`config.mk`:
```
export PLATFORM = asap7
export DESIGN_NAME = fetch_stage
export DESIGN_NICKNAME = d
export VERILOG_FILES = /design/src/rtl/fetch_stage.sv
export SDC_FILE = /design/constraint.sdc
export NUM_CORES = 1
export LEC_CHECK = 0
export BUFFER_PORTS_ARGS = -buffer_cell BUFx3_ASAP7_75t_R
export CORE_MARGIN = 1
export CORE_UTILIZATION = 40
export CORNER = BC
export CTS_BUF_LIST = BUFx2_ASAP7_75t_R BUFx4_ASAP7_75t_R BUFx8_ASAP7_75t_R
export DETAILED_ROUTE_END_ITERATION = 12
export GPL_TIMING_DRIVEN = 0
export PLACE_DENSITY = 0.59
export SLEW_MARGIN = 20
export SYNTH_ARGS = -nofsm -noshare
export SYNTH_HDL_FRONTEND = slang
export SYNTH_SLANG_ARGS = --single-unit
```
`constraint.sdc`:
```
# times in ps, capacitances in fF
create_clock -name clk -period 560 [get_ports clk]
set_clock_uncertainty 15 [all_clocks]
set_input_delay 112 -clock clk [delete_from_list [all_inputs] [get_ports clk]]
set_output_delay 112 -clock clk [all_outputs]
set_load 2 [all_outputs]
```
`src/rtl/fetch_stage.sv`:
```
// fetch_stage: IF stage of the 5-stage RV32I pipeline.
// Issues in-order word fetches to instruction memory, buffers returned words
// with their PCs in a small FIFO and drives the IF/ID register used by decode.
// Handles decode stalls and branch/jump redirects from execute.
//
// Optional feature: define FETCH_PERF_CNT_EN to enable the perf_fetched /
// perf_flushed counters; when undefined both ports are tied to zero.
//
// Ports:
//   clk, rstn          clock, asynchronous active-low reset
//   imem_req_valid     fetch request valid (combinational)
//   imem_req_addr      word-aligned fetch address (current PC)
//   imem_req_ready     memory accepts the request
//   imem_rsp_valid     in-order response valid, always accepted
//   imem_rsp_data      returned instruction word
//   dec_stall          decode holds fetch_dec_reg this cycle
//   redirect_valid     taken branch/jump from execute
//   redirect_pc        redirect target (low two bits ignored)
//   fetch_dec_reg      {instruction, pc} to decode, registered
//   fetch_dec_valid    fetch_dec_reg holds a real instruction
//   perf_fetched       instructions delivered to decode
//   perf_flushed       buffered entries plus responses discarded by redirects
module fetch_stage #(
  parameter logic [31:0] RESET_PC   = 32'h0000_0000,
  parameter int unsigned FIFO_DEPTH = 2,
  parameter logic [31:0] NOP_INST   = 32'h0000_0013
) (
  input  logic        clk,
  input  logic        rstn,
  output logic        imem_req_valid,
  output logic [31:0] imem_req_addr,
  input  logic        imem_req_ready,
  input  logic        imem_rsp_valid,
  input  logic [31:0] imem_rsp_data,
  input  logic        dec_stall,
  input  logic        redirect_valid,
  input  logic [31:0] redirect_pc,
  output logic [63:0] fetch_dec_reg,
  output logic        fetch_dec_valid,
  output logic [31:0] perf_fetched,
  output logic [31:0] perf_flushed
);

  localparam int unsigned PW = $clog2(FIFO_DEPTH);
  localparam int unsigned CW = PW + 1;

  localparam logic [1:0] ST_IDLE  = 2'd0;
  localparam logic [1:0] ST_RUN   = 2'd1;
  localparam logic [1:0] ST_FLUSH = 2'd2;

  typedef struct packed {
    logic        filled;
    logic [31:0] word;
    logic [31:0] pc;
  } entry_t;

  entry_t        fifo_q [FIFO_DEPTH];
  entry_t        fifo_d [FIFO_DEPTH];
  logic [PW-1:0] head_q, head_d;
  logic [PW-1:0] tail_q, tail_d;
  logic [PW-1:0] fill_q, fill_d;
  // cnt counts allocated slots (filled or awaiting their response)
  logic [CW-1:0] cnt_q, cnt_d;
  // inflight counts outstanding requests; in FLUSH these are all to be dropped
  logic [CW-1:0] inflight_q, inflight_d;
  logic [31:0]   pc_q, pc_d;
  logic [1:0]    state_q, state_d;
  logic [63:0]   dec_q, dec_d;
  logic          dec_valid_q, dec_valid_d;

  logic head_filled_c;
  logic pop_c;
  logic space_c;
  logic hs_c;

  // Pop/request qualification; a slot freed by this cycle's pop may be reused
  // immediately so a depth-2 buffer streams one word per cycle at latency 1.
  always_comb begin
    head_filled_c  = (cnt_q != '0) && fifo_q[head_q].filled;
    pop_c          = head_filled_c && !dec_stall && !redirect_valid;
    space_c        = (cnt_q - CW'(pop_c)) < CW'(FIFO_DEPTH);
    imem_req_valid = (state_q == ST_RUN) && !redirect_valid && space_c;
    hs_c           = imem_req_valid && imem_req_ready;
  end

  assign imem_req_addr   = pc_q;
  assign fetch_dec_reg   = dec_q;
  assign fetch_dec_valid = dec_valid_q;

  // Next-state: FSM, FIFO bookkeeping, IF/ID register
  always_comb begin
    state_d     = state_q;
    pc_d        = pc_q;
    head_d      = head_q;
    tail_d      = tail_q;
    fill_d      = fill_q;
    fifo_d      = fifo_q;
    dec_d       = dec_q;
    dec_valid_d = dec_valid_q;
    inflight_d  = inflight_q + CW'(hs_c) - CW'(imem_rsp_valid);
    cnt_d       = cnt_q + CW'(hs_c) - CW'(pop_c);

    // Responses fill the oldest unfilled slot; in FLUSH they are discarded
    if ((state_q == ST_RUN) && imem_rsp_valid) begin
      fifo_d[fill_q].filled = 1'b1;
      fifo_d[fill_q].word   = imem_rsp_data;
      fill_d                = fill_q + PW'(1);
    end

    if (hs_c) begin
      fifo_d[tail_q] = '{filled: 1'b0, word: NOP_INST, pc: pc_q};
      tail_d         = tail_q + PW'(1);
      pc_d           = pc_q + 32'd4;
    end

    if (!dec_stall) begin
      if (pop_c) begin
        dec_d       = {fifo_q[head_q].word, fifo_q[head_q].pc};
        dec_valid_d = 1'b1;
        head_d      = head_q + PW'(1);
      end else begin
        dec_d       = {NOP_INST, 32'h0};
        dec_valid_d = 1'b0;
      end
    end

    case (state_q)
      ST_IDLE:  state_d = ST_RUN;
      ST_RUN:   state_d = ST_RUN;
      ST_FLUSH: if (inflight_d == '0) state_d = ST_RUN;
      default:  state_d = ST_IDLE;
    endcase

    // Redirect overrides stall and pop; a response arriving now is already
    // excluded from inflight_d, so it counts as the one consumed this cycle.
    if (redirect_valid) begin
      pc_d        = redirect_pc & ~32'd3;
      head_d      = '0;
      tail_d      = '0;
      fill_d      = '0;
      cnt_d       = '0;
      for (int i = 0; i < FIFO_DEPTH; i++) fifo_d[i].filled = 1'b0;
      dec_d       = {NOP_INST, 32'h0};
      dec_valid_d = 1'b0;
      state_d     = (inflight_d != '0) ? ST_FLUSH : ST_RUN;
    end
  end

  // State registers
  always_ff @(posedge clk or negedge rstn) begin
    if (!rstn) begin
      state_q     <= ST_IDLE;
      pc_q        <= RESET_PC;
      head_q      <= '0;
      tail_q      <= '0;
      fill_q      <= '0;
      cnt_q       <= '0;
      inflight_q  <= '0;
      dec_q       <= {NOP_INST, 32'h0};
      dec_valid_q <= 1'b0;
      for (int i = 0; i < FIFO_DEPTH; i++) fifo_q[i] <= '0;
    end else begin
      state_q     <= state_d;
      pc_q        <= pc_d;
      head_q      <= head_d;
      tail_q      <= tail_d;
      fill_q      <= fill_d;
      cnt_q       <= cnt_d;
      inflight_q  <= inflight_d;
      dec_q       <= dec_d;
      dec_valid_q <= dec_valid_d;
      for (int i = 0; i < FIFO_DEPTH; i++) fifo_q[i] <= fifo_d[i];
    end
  end

`ifdef FETCH_PERF_CNT_EN
  logic [31:0] perf_fetched_q;
  logic [31:0] perf_flushed_q;

  // cnt_q covers filled entries and the unfilled slots whose responses are
  // dropped; in FLUSH it is zero, so re-redirects never double count.
  always_ff @(posedge clk or negedge rstn) begin
    if (!rstn) begin
      perf_fetched_q <= '0;
      perf_flushed_q <= '0;
    end else begin
      if (pop_c)          perf_fetched_q <= perf_fetched_q + 32'd1;
      if (redirect_valid) perf_flushed_q <= perf_flushed_q + 32'(cnt_q);
    end
  end

  assign perf_fetched = perf_fetched_q;
  assign perf_flushed = perf_flushed_q;
`else
  assign perf_fetched = 32'h0;
  assign perf_flushed = 32'h0;
`endif

endmodule

```
`asap7_excerpts/config.mk`:
```
# Some lines of asap7/config.mk
# The design's config.mk overrides what is set with ?=.
export DONT_USE_CELLS          = *x1p*_ASAP7* *xp*_ASAP7*
export DONT_USE_CELLS          += SDF* ICG*
export MIN_ROUTING_LAYER       ?= M2
export MIN_CLK_ROUTING_LAYER   ?= M4
export MAX_ROUTING_LAYER       ?= M7
```
`asap7_excerpts/tech.lef`:
```
# Some lines of asap7/lef/asap7_tech_1x_201209.lef
LAYER M2
  TYPE ROUTING ;
  DIRECTION HORIZONTAL ;
  WIDTH 0.018 ;
  PITCH 0.045 0.036 ;
END M2
LAYER M3
  TYPE ROUTING ;
  DIRECTION VERTICAL ;
  PITCH 0.036 ;
  WIDTH 0.018 ;
END M3
LAYER M4
  TYPE ROUTING ;
  DIRECTION HORIZONTAL ;
  PITCH 0.048 ;
  WIDTH 0.024 ;
END M4
LAYER M5
  TYPE ROUTING ;
  DIRECTION VERTICAL ;
  PITCH 0.048 ;
  WIDTH 0.024 ;
END M5
LAYER M6
  TYPE ROUTING ;
  DIRECTION HORIZONTAL ;
  PITCH 0.064 ;
  WIDTH 0.032 ;
END M6
LAYER M7
  TYPE ROUTING ;
  DIRECTION VERTICAL ;
  PITCH 0.064 ;
  WIDTH 0.032 ;
  TYPE ROUTING ;
  DIRECTION VERTICAL ;
END M7
# Some lines of asap7/lef/asap7sc7p5t_28_R_1x_220121a.lef
SITE asap7sc7p5t
  CLASS CORE ;
  SIZE 0.054 BY 0.270 ;
END asap7sc7p5t
```
`asap7_excerpts/setRC.tcl`:
```
# Some lines of asap7/setRC.tcl
# kohm/um and fF/um, for estimates until the routed wires are extracted.
set_layer_rc -layer M2 -resistance 4.62311E-02 -capacitance 1.84542E-01
set_layer_rc -layer M3 -resistance 3.63251E-02 -capacitance 1.53955E-01
set_layer_rc -layer M4 -resistance 2.03083E-02 -capacitance 1.89434E-01
set_layer_rc -layer M5 -resistance 1.93005E-02 -capacitance 1.71593E-01
set_layer_rc -layer M6 -resistance 1.18619E-02 -capacitance 1.76146E-01
set_layer_rc -layer M7 -resistance 1.25311E-02 -capacitance 1.47030E-01
set_wire_rc -signal -resistance 3.23151E-02 -capacitance 1.73323E-01
set_wire_rc -clock -resistance 5.13971E-02 -capacitance 1.44549E-01
```
`asap7_excerpts/cells.lib`:
```
/* An excerpt, not the whole library; the values are those that the flow read. Cells: for some kinds
   of gate, the type with the most instances after synthesis of run 1. Some cells of the worst setup
   path after synthesis of run 1 are included. Some of that path's arcs have their delay table, in
   full. All files have the units and conditions of the first. Other cells, attributes and tables
   are omitted. */
/* asap7/lib/NLDM/asap7sc7p5t_INVBUF_RVT_FF_nldm_220122.lib.gz */
library (asap7sc7p5t_INVBUF_RVT_FF_nldm_211120) {
  delay_model : table_lookup;
  capacitive_load_unit (1,ff);
  leakage_power_unit : "1pW";
  time_unit : "1ps";
  voltage_unit : "1V";
  input_threshold_pct_fall : 50;
  input_threshold_pct_rise : 50;
  nom_temperature : 0;
  nom_voltage : 0.77;
  output_threshold_pct_fall : 50;
  output_threshold_pct_rise : 50;
  slew_lower_threshold_pct_fall : 10;
  slew_lower_threshold_pct_rise : 10;
  slew_upper_threshold_pct_fall : 90;
  slew_upper_threshold_pct_rise : 90;
  operating_conditions (PVT_0P77V_0C) {
    process : 1;
    temperature : 0;
    voltage : 0.77;
  }
  lu_table_template (delay_template_7x7_x1) {
    variable_1 : input_net_transition;
    variable_2 : total_output_net_capacitance;
  }
  cell (BUFx2_ASAP7_75t_R) {
    area : 0.0729;
    leakage_power () {
      value : 86.9786;
    }
    pin (Y) {
      direction : output;
      function : "A";
      timing () {
        related_pin : "A";
        timing_sense : positive_unate;
        timing_type : combinational;
        cell_rise (delay_template_7x7_x1) {
          index_1 ("5, 10, 20, 40, 80, 160, 320");
          index_2 ("1.44, 2.88, 5.76, 11.52, 23.04, 46.08, 92.16");
          values ( \
            "12.833, 15.1458, 19.2469, 27.0069, 42.2618, 72.6543, 133.354", \
            "14.375, 16.6819, 20.7855, 28.5441, 43.7948, 74.1835, 134.892", \
            "17.1077, 19.4002, 23.4934, 31.2509, 46.5124, 76.8973, 137.61", \
            "20.8177, 23.184, 27.2907, 35.1222, 50.3904, 80.7705, 141.482", \
            "25.6039, 28.1015, 32.3042, 40.0777, 55.4388, 85.8452, 146.558", \
            "31.6728, 34.398, 38.8072, 46.5747, 61.8341, 92.0182, 152.527", \
            "38.4882, 41.6179, 46.4592, 54.3858, 69.8277, 100.137, 160.306" \
          );
        }
      }
    }
    pin (A) {
      direction : input;
      capacitance : 0.577042;
    }
  }
  cell (INVx1_ASAP7_75t_R) {
    area : 0.04374;
    leakage_power () {
      value : 32.6162;
    }
    pin (Y) {
      direction : output;
      function : "!A";
      timing () {
        related_pin : "A";
        timing_sense : negative_unate;
        timing_type : combinational;
        cell_rise (delay_template_7x7_x1) {
          index_1 ("5, 10, 20, 40, 80, 160, 320");
          index_2 ("0.72, 1.44, 2.88, 5.76, 11.52, 23.04, 46.08");
          values ( \
            "5.14806, 7.10554, 10.9386, 18.4988, 33.611, 63.8098, 124.057", \
            "6.61307, 8.77241, 12.5882, 20.1878, 35.2695, 65.3812, 125.717", \
            "8.68634, 11.5546, 16.0743, 23.6779, 38.7117, 68.7532, 129.057", \
            "11.5826, 15.3862, 21.4407, 30.6086, 45.8807, 76.0423, 136.01", \
            "15.5679, 20.7902, 28.861, 41.2033, 59.6935, 89.9615, 149.886", \
            "21.3729, 28.3053, 39.0587, 55.8996, 80.5968, 117.616, 178.899", \
            "30.1036, 39.2435, 53.6985, 75.924, 109.691, 159.007, 233.942" \
          );
        }
      }
    }
    pin (A) {
      direction : input;
      capacitance : 0.683716;
    }
  }
}
/* asap7/lib/NLDM/asap7sc7p5t_SIMPLE_RVT_FF_nldm_211120.lib.gz */
library (asap7sc7p5t_SIMPLE_RVT_FF_nldm_250407) {
  lu_table_template (delay_template_7x7) {
    variable_1 : input_net_transition;
    variable_2 : total_output_net_capacitance;
  }
  cell (AND2x2_ASAP7_75t_R) {
    area : 0.08748;
    pin (Y) {
      direction : output;
      function : "(A * B)";
      timing () {
        related_pin : "A";
        timing_sense : positive_unate;
        timing_type : combinational;
        cell_rise (delay_template_7x7) {
          index_1 ("5, 10, 20, 40, 80, 160, 320");
          index_2 ("1.44, 2.88, 5.76, 11.52, 23.04, 46.08, 92.16");
          values ( \
            "14.6598, 17.17, 21.5001, 29.4075, 44.7369, 75.1888, 135.979", \
            "15.6383, 18.1461, 22.4705, 30.3905, 45.7243, 76.1816, 136.974", \
            "17.3846, 19.9057, 24.2429, 32.1739, 47.51, 77.9639, 138.773", \
            "19.8962, 22.4671, 26.8813, 34.9042, 50.2666, 80.7151, 141.524", \
            "23.2849, 25.939, 30.4172, 38.4643, 53.8928, 84.4278, 145.21", \
            "27.1954, 30.0272, 34.6335, 42.7842, 58.2199, 88.7112, 149.591", \
            "30.6448, 33.8535, 38.8418, 47.1981, 62.8445, 93.355, 154.276" \
          );
        }
      }
    }
    pin (A) {
      direction : input;
      capacitance : 0.565527;
    }
    pin (B) {
      direction : input;
      capacitance : 0.577011;
    }
  }
  cell (NAND2x1_ASAP7_75t_R) {
    area : 0.08748;
    cell_leakage_power : 73.0228;
    leakage_power () {
      value : 73.0228;
    }
    pin (Y) {
      direction : output;
      function : "(!A) + (!B)";
    }
    pin (A) {
      direction : input;
      capacitance : 1.07898;
    }
    pin (B) {
      direction : input;
      capacitance : 1.08055;
    }
  }
}
/* asap7/lib/NLDM/asap7sc7p5t_SEQ_RVT_FF_nldm_220123.lib */
library (asap7sc7p5t_SEQ_RVT_FF_nldm_220123) {
  cell (DFFASRHQNx1_ASAP7_75t_R) {
    area : 0.37908;
    leakage_power () {
      value : 190.671;
    }
    pin (QN) {
      direction : output;
      function : "IQN";
    }
    pin (CLK) {
      direction : input;
      capacitance : 0.503152;
    }
    pin (D) {
      direction : input;
      capacitance : 0.623429;
    }
    pin (RESETN) {
      direction : input;
      capacitance : 0.802909;
    }
    pin (SETN) {
      direction : input;
      capacitance : 1.16446;
    }
    ff (IQN,IQNN) {
      clear : "!SETN";
      clocked_on : "CLK";
      next_state : "!D";
      preset : "!RESETN";
    }
  }
}
```
==> Cells and area after synthesis of run 1, for the excerpt's cell types <==
{ "synth_cells_by_type": {"columns": ["cell_type", "n", "area_um2"], "rows": [
  ["DFFASRHQNx1", 228, 86.430],
  ["BUFx2", 141, 10.279],
  ["NAND2x1", 131, 11.460],
  ["INVx1", 109, 4.768],
  ["AND2x2", 73, 6.386],
  ["types not in the excerpt (26)", 429, 46.875],
  ["total", 1111, 166.197]
]} }

==> Slew, load and delay along the worst setup path after synthesis of run 1 <==
OpenSTA, ideal clock, no wires.
{ "synth_launch": {"path_kind": "input-to-output", "port_arrival_ps": 112.0} }
{ "synth_arcs": {"columns": ["cell_type", "pins", "edges", "in_slew_ps", "load_fF", "cell_delay_ps"], "rows": [
  ["INVx1", "A to Y", "fall to rise", 0.0, 0.57, 3.3],
  ["AND2x2", "A to Y", "rise to rise", 4.1, 1.72, 15.0],
  ["AO21x1", "A2 to Y", "rise to rise", 9.7, 2.68, 19.5],
  ["BUFx2", "A to Y", "rise to rise", 19.0, 6.26, 23.9],
  ["AND3x1", "B to Y", "rise to rise", 21.6, 2.00, 24.1]
]} }
{ "synth_capture": {"t_arrival_ps": 197.8, "required_time_ps": 433.0, "path_slack_ps": 235.2} }

==> out/qor.csv, run 1 <==
stage,metric,value,unit
logic_synthesis,most frequent cell after synthesis,DFFASRHQNx1,
logic_synthesis,Synth Instances,1111,
power,Tot Pwr,2.169,mW
run_status,outcome,"complete, no violations",
route,Detailed Route Iter0 Violations,228,
setup_path,cell repeated most along the worst path,BUFx2,
logic_synthesis,Synth Warn #,1,
logic_synthesis,Synth Cell Area,166.2,sq um
finish,max reg flops,126,
setup_path,crit path capture type,primary output,
job,max-cap viol count,0,
cts,CTS clock-pin slew for the worst setup and hold paths,12,ps
power,leakage dissipation,102.2,nW
logic_synthesis,area share of the largest cell type after synthesis,52.00,%
floorplan,Die Ht,22.38,um
grt,Total GRT Usage,9.862,%
setup_path,CP max-delay cell,DFFASRHQNx1,
sta,RSZ-0062 raised after global routing,no,
route,drt total wl,4176,um
worst_hold_path,Hold WC Path Type,reg -> reg,
finish,n_diodes,0,
place,DP Area,198.4,sq um
sta,fmax,2448,MHz
floorplan,Die Span X,22.38,um
power,VDD IR-drop max,2.812,mV
setup_path,CP max FO,10,
sta,Final Hold Fails,0,
sta,Fin Hold WS,23.47,ps
floorplan,boundary pin count,232,
grt,grt total ovfl,0,
finish,share of cells above drive strength 1,36.06,%
sta,endpoints failing setup,0,
sta,slew of the pin with the lowest slew margin,185.4,ps
route,routed len/inst,2.371,um
cts,number of buffers added for setup after CTS,0,
sta,setup_tns,0,ps
logic_synthesis,#FFs+latches synth,228,
sta,worst rel slew slack,42.07,%
finish,synth-to-layout area growth,23.04,%
power,Power per Cell Area,10610,mW/mm^2
setup_path,crit start category,flop,
setup_path,critical path's largest stage delay,38,ps
sta,worst setup margin,151.5,ps
finish,nets,1667,
place,Final HPWL DP,2978,um
logic_synthesis,most instantiated cells after synthesis,"DFFASRHQNx1 (228), BUFx2 (141), NAND2x1 (131), INVx1 (109), AO21x1 (98)",
setup_path,Setup CP Type,reg -> out,
route,DR vias,12090,
floorplan,Die ar.,501.0,sq um
sta,part of the cycle the worst path needs,72.95,%
place,"worst slack, placed",188.2,ps
cts,TritonCTS clock tree,built,
logic_synthesis,cell taking the most area after synthesis,DFFASRHQNx1,
finish,# fillers,2154,
route,residual DRC count,0,
place,Placer Congestion,0.5535,
route,Pre-antenna DRT Iters,4,
cts,# H-tree levels,1,
cts,CTS buffer count,27,
sta,Max Slew Vio Count,0,
grt,first-pass GRT wire length,6299,um
cts,clock buffer depth,3,
setup_path,"Req. time, crit path",433,ps
logic_synthesis,top post-synthesis cells by area,"DFFASRHQNx1 (52%), NAND2x1 (6.9%), BUFx2 (6.2%), OAI22x1 (5.2%), AO21x1 (5.2%)",
cts,hold-fix buffers at CTS,0,
cts,CTS sink cnt,228,
logic_synthesis,Netlist cell types,31,
floorplan,initial core utilization,40.42,%
setup_path,critical path arrival,282,ps
floorplan,area of the core,411.2,sq um
sta,Final min period,408.5,ps
grt,vias in the first global route,10996,
logic_synthesis,post-synthesis sequential area ratio,52.00,%
cts,number of gates resized after CTS,0,
finish,Final Util,49.73,%
setup_path,CP Cell Sequence,"BUFx2, AND2x2, AOI21x1, AO21x1, BUFx2, AND3x1, BUFx3",
cts,Root Driver,BUFx4,
route,ANT nets after route,0,
finish,final non-filler cell total,1761,
place,port buffer count,160,
place,Cells after DPL,1718,
cts,worst-skew pair later-pin latency,76,ps
grt,largest net degree at the start of global routing,79,
floorplan,FP Rows,75,
logic_synthesis,"Avg Cell Area, Syn",0.1496,sq um
logic_synthesis,"Async S/R FF share, synth",100.0,%
route,Vias/cell,6.865,
logic_synthesis,Synth Flop Type,DFFASRHQNx1,
finish,post-route cell area,204.5,sq um
-- worst paths after layout --
path / startpoint / slack (ps) / endpoint / cells past startpoint
max reg2reg: head_q / 275 / fifo_q[16] / 9
max: head_q / 151 / imem_req_valid / 7
max in group asynchronous: rstn / 378 / fetch_dec_reg[36] / 3
min reg2reg: fetch_dec_valid / 23 / fetch_dec_valid / 1
min in group asynchronous: rstn / 33 / fetch_dec_reg[45] / 2
min: fetch_dec_valid / 23 / fetch_dec_valid / 1
-- final cells by class --
type / count / area (sq um) / share of cell area (%)
tie: 296 / 12.95 / 6.332
clock inverter: 4 / 0.2479 / 0.1212
buffer: 142 / 10.37 / 5.070
inverter: 109 / 4.768 / 2.332
multi-input combinational: 630 / 64.55 / 31.57
clock buffer: 39 / 5.788 / 2.831
timing repair buffer: 163 / 15.02 / 7.344
tap: 150 / 4.374 / 2.139
sequential: 228 / 86.43 / 42.27
-- cells by family (layout without fill, tap and decap cells) --
kind of cell	after synthesis	after routing	synth area share, %
XOR/XNOR	8	8	0.7720
flip-flops	228	228	52.00
AO/OA/AOI/OAI	334	334	22.57
buffers and inverters	251	457	9.106
AND/OR/NAND/NOR	288	288	15.49
other	2	296	0.05264
-- worst max-delay path: cells and delay by family, from the launching register on --
family,cells,cell delay (ps)
buffers and inverters,3,75
AND/OR/NAND/NOR,2,49
flip-flops,1,38
AO/OA/AOI/OAI,2,41
-- power breakdown --
part / switching, mW / internal, mW
combinational: 0.321 / 0.456
clock: 0.217 / 0.259
sequential: 0.132 / 0.784
total: 0.670 / 1.50
-- layer usage --
layer / track usage, % / part of all wire (%) / up-vias / wire length, um
M1: - / - / 4358 / -
M2: 23.32 / 38 / 6829 / 1582
M3: 19.97 / 49 / 728 / 2040
M4: 2.912 / 9.7 / 175 / 406
M5: 2.136 / 3.5 / 0 / 147
M6: 0 / 0 / 0 / 0
M7: 0 / 0 / - / 0
-- cells in the final DEF, fill, tap and decap left out, types with 13 or more instances in the layout --
| master | count |
|---|---|
| BUFx3 | 160 |
| OA211x2 | 64 |
| AO221x1 | 14 |
| OAI22x1 | 59 |
| INVx1 | 109 |
| TIELOx1 | 68 |
| NOR2x1 | 18 |
| OA21x2 | 71 |
| BUFx2 | 149 |
| TIEHIx1 | 228 |
| AND2x2 | 73 |
| DFFASRHQNx1 | 228 |
| AO21x1 | 98 |
| AND3x1 | 13 |
| BUFx8 | 28 |
| NAND2x1 | 131 |
| OR3x1 | 21 |
Power figures use the tool's default switching activity.
==> run 2: changes to the inputs <==
ABC_AREA = 1   (was not set)
PLACE_DENSITY = 0.61   (was 0.59)
clock period = 345 ps   (was 560 ps; I/O delays follow)
==> run 2 against run 1 <==
Effect of this change: largest power group unchanged; sequential share of layout area decreased by 2.4 points; critical path depth did not move; largest cell class unchanged; cell area increased by 6.1%; combinational power grew 45%; non-clock buffer count up 50; sequential cell count did not move; global-route usage is 0.27 points lower; die area is 5.0% higher; via count is 6.1% higher.
==> out/qor.csv, run 2 <==
stage,metric,value,unit
power,Combinational Power Share,33.8,%
route,DR vias,12830,
sta,fmax,3079,MHz
cts,CTS clock-pin slew for the worst setup and hold paths,12,ps
route,routed wl M4,382,um
finish,nets,1879,
cts,Root Driver,BUFx4,
cts,CTS buffer count,28,
cts,worst-skew pair later-pin latency,75,ps
route,Pre-antenna DRT Iters,4,
logic_synthesis,Netlist cell types,31,
setup_path,worst r2r path cells,12,
finish,post-route cell area,217.0,sq um
sta,slew of the pin with the lowest slew margin,211.8,ps
logic_synthesis,"Async S/R FF share, synth",100.0,%
floorplan,Die Span X,22.94,um
grt,GR peak layer,M2,
sta,Final min period,324.7,ps
grt,M4 track demand over resource,2.472,%
floorplan,boundary pin count,232,
sta,setup_tns,0,ps
route,ANT nets after route,0,
power,Net Switching,1.103,mW
route,Detailed Route Iter0 Violations,210,
power,Power per Cell Area,15320,mW/mm^2
logic_synthesis,Synth Warn #,1,
cts,# H-tree levels,1,
setup_path,Reg-to-Reg Start,head_q,
setup_path,critical path arrival,241,ps
setup_path,R2R setup slack,56,ps
grt,largest net degree at the start of global routing,84,
sta,Fin Hold WS,4.943,ps
grt,M2 Track Usage GR,23.19,%
finish,final non-filler cell total,1976,
sta,part of the cycle the worst path needs,94.13,%
cts,clock buffer depth,3,
finish,n_diodes,0,
floorplan,initial core utilization,40.37,%
sta,Final Hold Fails,0,
floorplan,area of the core,434.5,sq um
logic_synthesis,most instantiated cells after synthesis,"DFFASRHQNx1 (228), INVx1 (210), AO21x1 (152), NOR2x1 (146), NAND2x1 (140)",
finish,"commonest non-fill, non-tap cells in the layout","DFFASRHQNx1 (228), TIEHIx1 (228), INVx1 (210)",
place,DP Area,207.4,sq um
logic_synthesis,area share of the largest cell type after synthesis,49.28,%
route,M2 WL,1687,um
logic_synthesis,most frequent cell after synthesis,DFFASRHQNx1,
setup_path,crit path capture type,primary output,
worst_hold_path,Worst Hold Launch,redirect_pc[30],
worst_hold_path,Hold WC Path Type,in -> reg,
route,WL M3,2043,um
setup_path,CP max FO,10,
grt,M3 Usage GRT,19.22,%
setup_path,Setup CP Type,reg -> out,
power,Tot Pwr,3.325,mW
cts,CTS sink cnt,228,
route,Vias/cell,6.493,
logic_synthesis,"Avg Cell Area, Syn",0.1374,sq um
sta,RSZ-0062 raised after global routing,no,
power,Power Internal,2.222,mW
grt,vias in the first global route,11732,
finish,synth-to-layout area growth,23.74,%
logic_synthesis,post-synthesis sequential area ratio,49.28,%
route,residual DRC count,0,
power,leakage dissipation,107.1,nW
power,Flop pwr share,42.6,%
place,Final HPWL DP,3053,um
finish,sequential cell area,86.43,sq um
setup_path,crit start category,flop,
job,max-cap viol count,0,
logic_synthesis,#FFs+latches synth,228,
grt,Total GRT Usage,9.590,%
setup_path,worst setup path startpoint,head_q,
sta,endpoints failing setup,0,
route,drt total wl,4262,um
finish,# fillers,2373,
finish,multi-input logic area,67.40,sq um
floorplan,Die ar.,526.2,sq um
run_status,outcome,"complete, no violations",
sta,Max Slew Vio Count,0,
power,switching share of power,33.16,%
setup_path,critical path's largest stage delay,50,ps
power,VDD IR-drop max,5.083,mV
route,routed len/inst,2.157,um
logic_synthesis,Synth Instances,1276,
power,Clk pwr share,23.5,%
grt,first-pass GRT wire length,6456,um
place,port buffer count,160,
place,Cells after DPL,1886,
setup_path,Critical Path End,imem_req_valid,
setup_path,"Req. time, crit path",261,ps
place,Placer Congestion,0.5610,
setup_path,r2r endpoint,imem_req_addr[29],
finish,max reg flops,126,
sta,worst rel slew slack,33.81,%
finish,share of cells above drive strength 1,27.17,%
logic_synthesis,Synth Cell Area,175.4,sq um
logic_synthesis,top post-synthesis cells by area,"DFFASRHQNx1 (49%), AO21x1 (7.6%), NOR2x1 (7.3%), NAND2x1 (7.0%), BUFx2 (5.4%)",
setup_path,CP Cell Sequence,"INVx3, NOR2x1, OAI21x1, NOR2x2, NAND2x1, AOI21x1, BUFx3",
logic_synthesis,cell taking the most area after synthesis,DFFASRHQNx1,
floorplan,FP Rows,77,
cts,TritonCTS clock tree,built,
setup_path,CP max-delay cell,DFFASRHQNx1,
logic_synthesis,Synth Flop Type,DFFASRHQNx1,
floorplan,Die Ht,22.94,um
grt,grt total ovfl,0,
## run 2: cell count changes in the layout (fill, tap and decap cells not counted), moves of 20 or more
cell | before | now
AND2x2 | 73 | 12
AO21x1 | 98 | 152
AO32x1 | 12 | 61
BUFx2 | 149 | 185
INVx1 | 109 | 210
NOR2x1 | 18 | 146
OA211x2 | 64 | 0
OAI22x1 | 59 | 1
OR3x1 | 21 | 1
## run 2: stage by stage
step                      util (%)  worst slack, ps
final                        49.95            20.26
after global placement       47.58           -25.40
after CTS                    49.74            2.086
after floorplan                  -            83.73
after global routing         49.95            7.508
after detailed placement     47.74            46.49
## run 2: power groups by stage
stage | combinational [mW] | sequential, mW | clock [mW]
floorplan | 0.934 | 1.41 | 0
global placement | 1.09 | 1.44 | 0
detailed placement | 1.11 | 1.43 | 0
CTS | 1.12 | 1.42 | 0.794
global route | 1.18 | 1.43 | 0.826
finish | 1.13 | 1.42 | 0.783
## run 2: area by class of cell
class / count / area share [%]
flip-flops and latches: 228 / 39.83
multi-input cells: 687 / 31.06
repair buffers: 209 / 8.371
tie cells: 296 / 5.966
plain buffers: 146 / 5.576
inverters: 213 / 4.320
clock buffers: 42 / 2.768
well taps: 154 / 2.069
clock inverters: 1 / 0.04703
## run 2: metal layers
| metal | vias to the layer above | part of all wire [%] |
|---|---|---|
| M1 | 4788 | - |
| M2 | 7156 | 40 |
| M3 | 715 | 48 |
| M4 | 171 | 9.0 |
| M5 | 0 | 3.5 |
| M6 | 0 | 0 |
| M7 | - | 0 |
## run 2: worst min-delay path by stage
stage | end | slack, ps | cells after the start
global placement | imem_req_addr[13] | 24 | 1
floorplan | imem_req_addr[13] | 23 | 1
global route | imem_req_addr[22] | 0.4 | 3
CTS | imem_req_addr[29] | 0.06 | 4
detailed placement | imem_req_addr[13] | 25 | 1
finish | imem_req_addr[30] | 5 | 4
## run 2: critical path, delay by kind of cell, from the launching register on
kind / cells / cell delay [ps]
and+or+nand+nor: 3 / 37
buffers and inverters: 2 / 40
AOI/OAI and AO/OA: 2 / 36
DFF: 1 / 50
## run 2: kinds of logic (layout without fill, tap and decap cells)
group                  count (synthesis)  after routing  synth area share [%]
other                                  2            296               0.04988
AO/OA/AOI/OAI                        339            339                 19.95
flip-flops                           228            228                 49.28
AND/OR/NAND/NOR                      330            330                 16.83
XOR/XNOR                              18             18                 1.646
buffers and inverters                359            611                 12.24
## run 2: timing repair
item	in CTS	in global routing
pin swaps	1	1
endpoints found under the hold margin	85	10
hold buffers	34	10
setup endpoints to repair	1	1
setup buffers	1	2
resized for setup	1	0
==> run 3: changes to the inputs <==
PLACE_DENSITY = 0.59   (was 0.61)
clock period = 379 ps   (was 345 ps; I/O delays follow)
==> run 3 against run 2 <==
Effect of this change: sequential cell count is the same; clock power is 0.9% lower; cell count down 1.2%; sequential power shrank 9%.
==> out/qor.csv, run 3 (synthesis gave the netlist of run 2 again) <==
stage,metric,value,unit
sta,endpoints failing setup,0,
floorplan,FP Rows,77,
sta,fmax,2828,MHz
place,Final HPWL DP,3067,um
cts,number of gates resized after CTS,0,
finish,"commonest non-fill, non-tap cells in the layout","DFFASRHQNx1 (228), TIEHIx1 (228), INVx1 (210)",
finish,max reg flops,126,
sta,setup_tns,0,ps
cts,CTS clock-pin slew for the worst setup and hold paths,12,ps
grt,Total GRT Usage,9.551,%
route,Detailed Route Iter0 Violations,203,
cts,worst-skew pair later-pin latency,74,ps
setup_path,critical path arrival,263,ps
sta,worst setup margin,25.36,ps
power,Power per Cell Area,14260,mW/mm^2
finish,n_diodes,0,
power,switching share of power,32.67,%
job,max-cap viol count,0,
floorplan,boundary pin count,232,
place,Placer Congestion,0.5745,
place,port buffer count,160,
route,WL M3,2040,um
sta,worst rel slew slack,45.24,%
power,Power Internal,2.075,mW
finish,share of cells above drive strength 1,26.24,%
setup_path,crit start category,flop,
route,M2 WL,1623,um
cts,CTS sink cnt,228,
setup_path,CP max FO,10,
setup_path,crit path capture type,primary output,
sta,Fin Hold WS,9.191,ps
floorplan,Die Ht,22.94,um
sta,RSZ-0062 raised after global routing,no,
route,ANT nets after route,0,
power,Clk pwr share,25.2,%
setup_path,critical path's largest stage delay,48,ps
worst_hold_path,Hold WC Path Type,in -> reg,
route,DR vias,12589,
route,Pre-antenna DRT Iters,4,
cts,clock buffer depth,3,
grt,vias in the first global route,11645,
cts,Root Driver,BUFx4,
route,Vias/cell,6.446,
power,Flop pwr share,41.8,%
floorplan,area of the core,434.5,sq um
finish,Final Util,49.75,%
grt,M2 Track Usage GR,22.63,%
grt,M4 track demand over resource,2.384,%
floorplan,initial core utilization,40.37,%
setup_path,CP max-delay cell,DFFASRHQNx1,
cts,# H-tree levels,1,
route,residual DRC count,0,
grt,grt total ovfl,0,
cts,CTS buffer count,28,
route,routed wl M4,411,um
finish,synth-to-layout area growth,23.25,%
power,VDD IR-drop max,4.624,mV
grt,M3 Usage GRT,19.49,%
floorplan,Die Span X,22.94,um
route,drt total wl,4214,um
route,routed len/inst,2.158,um
cts,TritonCTS clock tree,built,
power,leakage dissipation,107.0,nW
place,"worst slack, placed",72.56,ps
sta,slew of the pin with the lowest slew margin,175.2,ps
setup_path,Setup CP Type,reg -> out,
grt,largest net degree at the start of global routing,79,
sta,Final min period,353.6,ps
grt,first-pass GRT wire length,6443,um
setup_path,"Req. time, crit path",288,ps
grt,GR peak layer,M2,
run_status,outcome,"complete, no violations",
sta,Max Slew Vio Count,0,
setup_path,CP Cell Sequence,"INVx2, NOR2x1, OAI21x1, NOR2x2, NAND2x1, AOI21x1, BUFx3",
power,Net Switching,1.007,mW
sta,part of the cycle the worst path needs,93.31,%
finish,nets,1852,
sta,Final Hold Fails,0,
power,Combinational Power Share,33.0,%
floorplan,Die ar.,526.2,sq um
## run 3: worst max-delay path, delay by kind of cell (launching register included)
kind	cells	cell delay, ps
buffers and inverters	2	49
and+or+nand+nor	3	42
DFF	1	48
AOI/OAI and AO/OA	2	46
## run 3: what timing repair did
| action | CTS | global route |
|---|---|---|
| hold endpoints to repair | 53 | 0 |
| setup endpoints to repair | 0 | 1 |
| hold buffers | 16 | 0 |
| setup buffers | 0 | 3 |
## run 3: final timing paths
path                                         from  cells past startpoint  slack [ps]                end
worst max-delay path                       head_q                      7          25     imem_req_valid
worst min-delay path               redirect_pc[8]                      3           9   imem_req_addr[8]
worst max register to register             head_q                     11          88  imem_req_addr[29]
worst min register to register  imem_req_addr[13]                      1          25  imem_req_addr[13]
max in group asynchronous                    rstn                      5         208  fetch_dec_reg[32]
min in group asynchronous                    rstn                      3          10   fetch_dec_reg[9]
## run 3: power groups by stage
stage | clock [mW] | sequential, mW | combinational, mW
4_1_cts | 0.786 | 1.29 | 1.02
5_1_grt | 0.814 | 1.30 | 1.07
3_5_place_dp | 0 | 1.31 | 1.01
2_1_floorplan | 0 | 1.29 | 0.850
6_report | 0.776 | 1.29 | 1.02
3_3_place_gp | 0 | 1.31 | 0.996
## run 3: metrics by stage
step | instance area, sq um | power [mW] | cells
detailed placement | 207.8 | 2.311 | 1887
floorplan | 188.2 | 2.136 | 1570
global route | 216.2 | 3.188 | 1953
global placement | 206.7 | 2.304 | 1884
CTS | 215.9 | 3.091 | 1950
finish | 216.2 | 3.082 | 1953
## run 3: layout make-up
| class | count | area, sq um |
|---|---|---|
| fill | 2353 | 218.3 |
| sequential | 228 | 86.43 |
| multi-input combinational | 687 | 67.40 |
| timing repair buffer | 182 | 16.45 |
| tie | 296 | 12.95 |
| buffer | 146 | 12.10 |
| inverter | 213 | 9.360 |
| clock buffer | 44 | 6.765 |
| tap | 154 | 4.491 |
| clock inverter | 3 | 0.2187 |
## run 3: layer usage
metal,up-vias,part of all wire (%)
M6,0,0
M1,4738,-
M3,730,48
M2,6964,39
M5,0,3.3
M7,-,0
M4,157,9.8
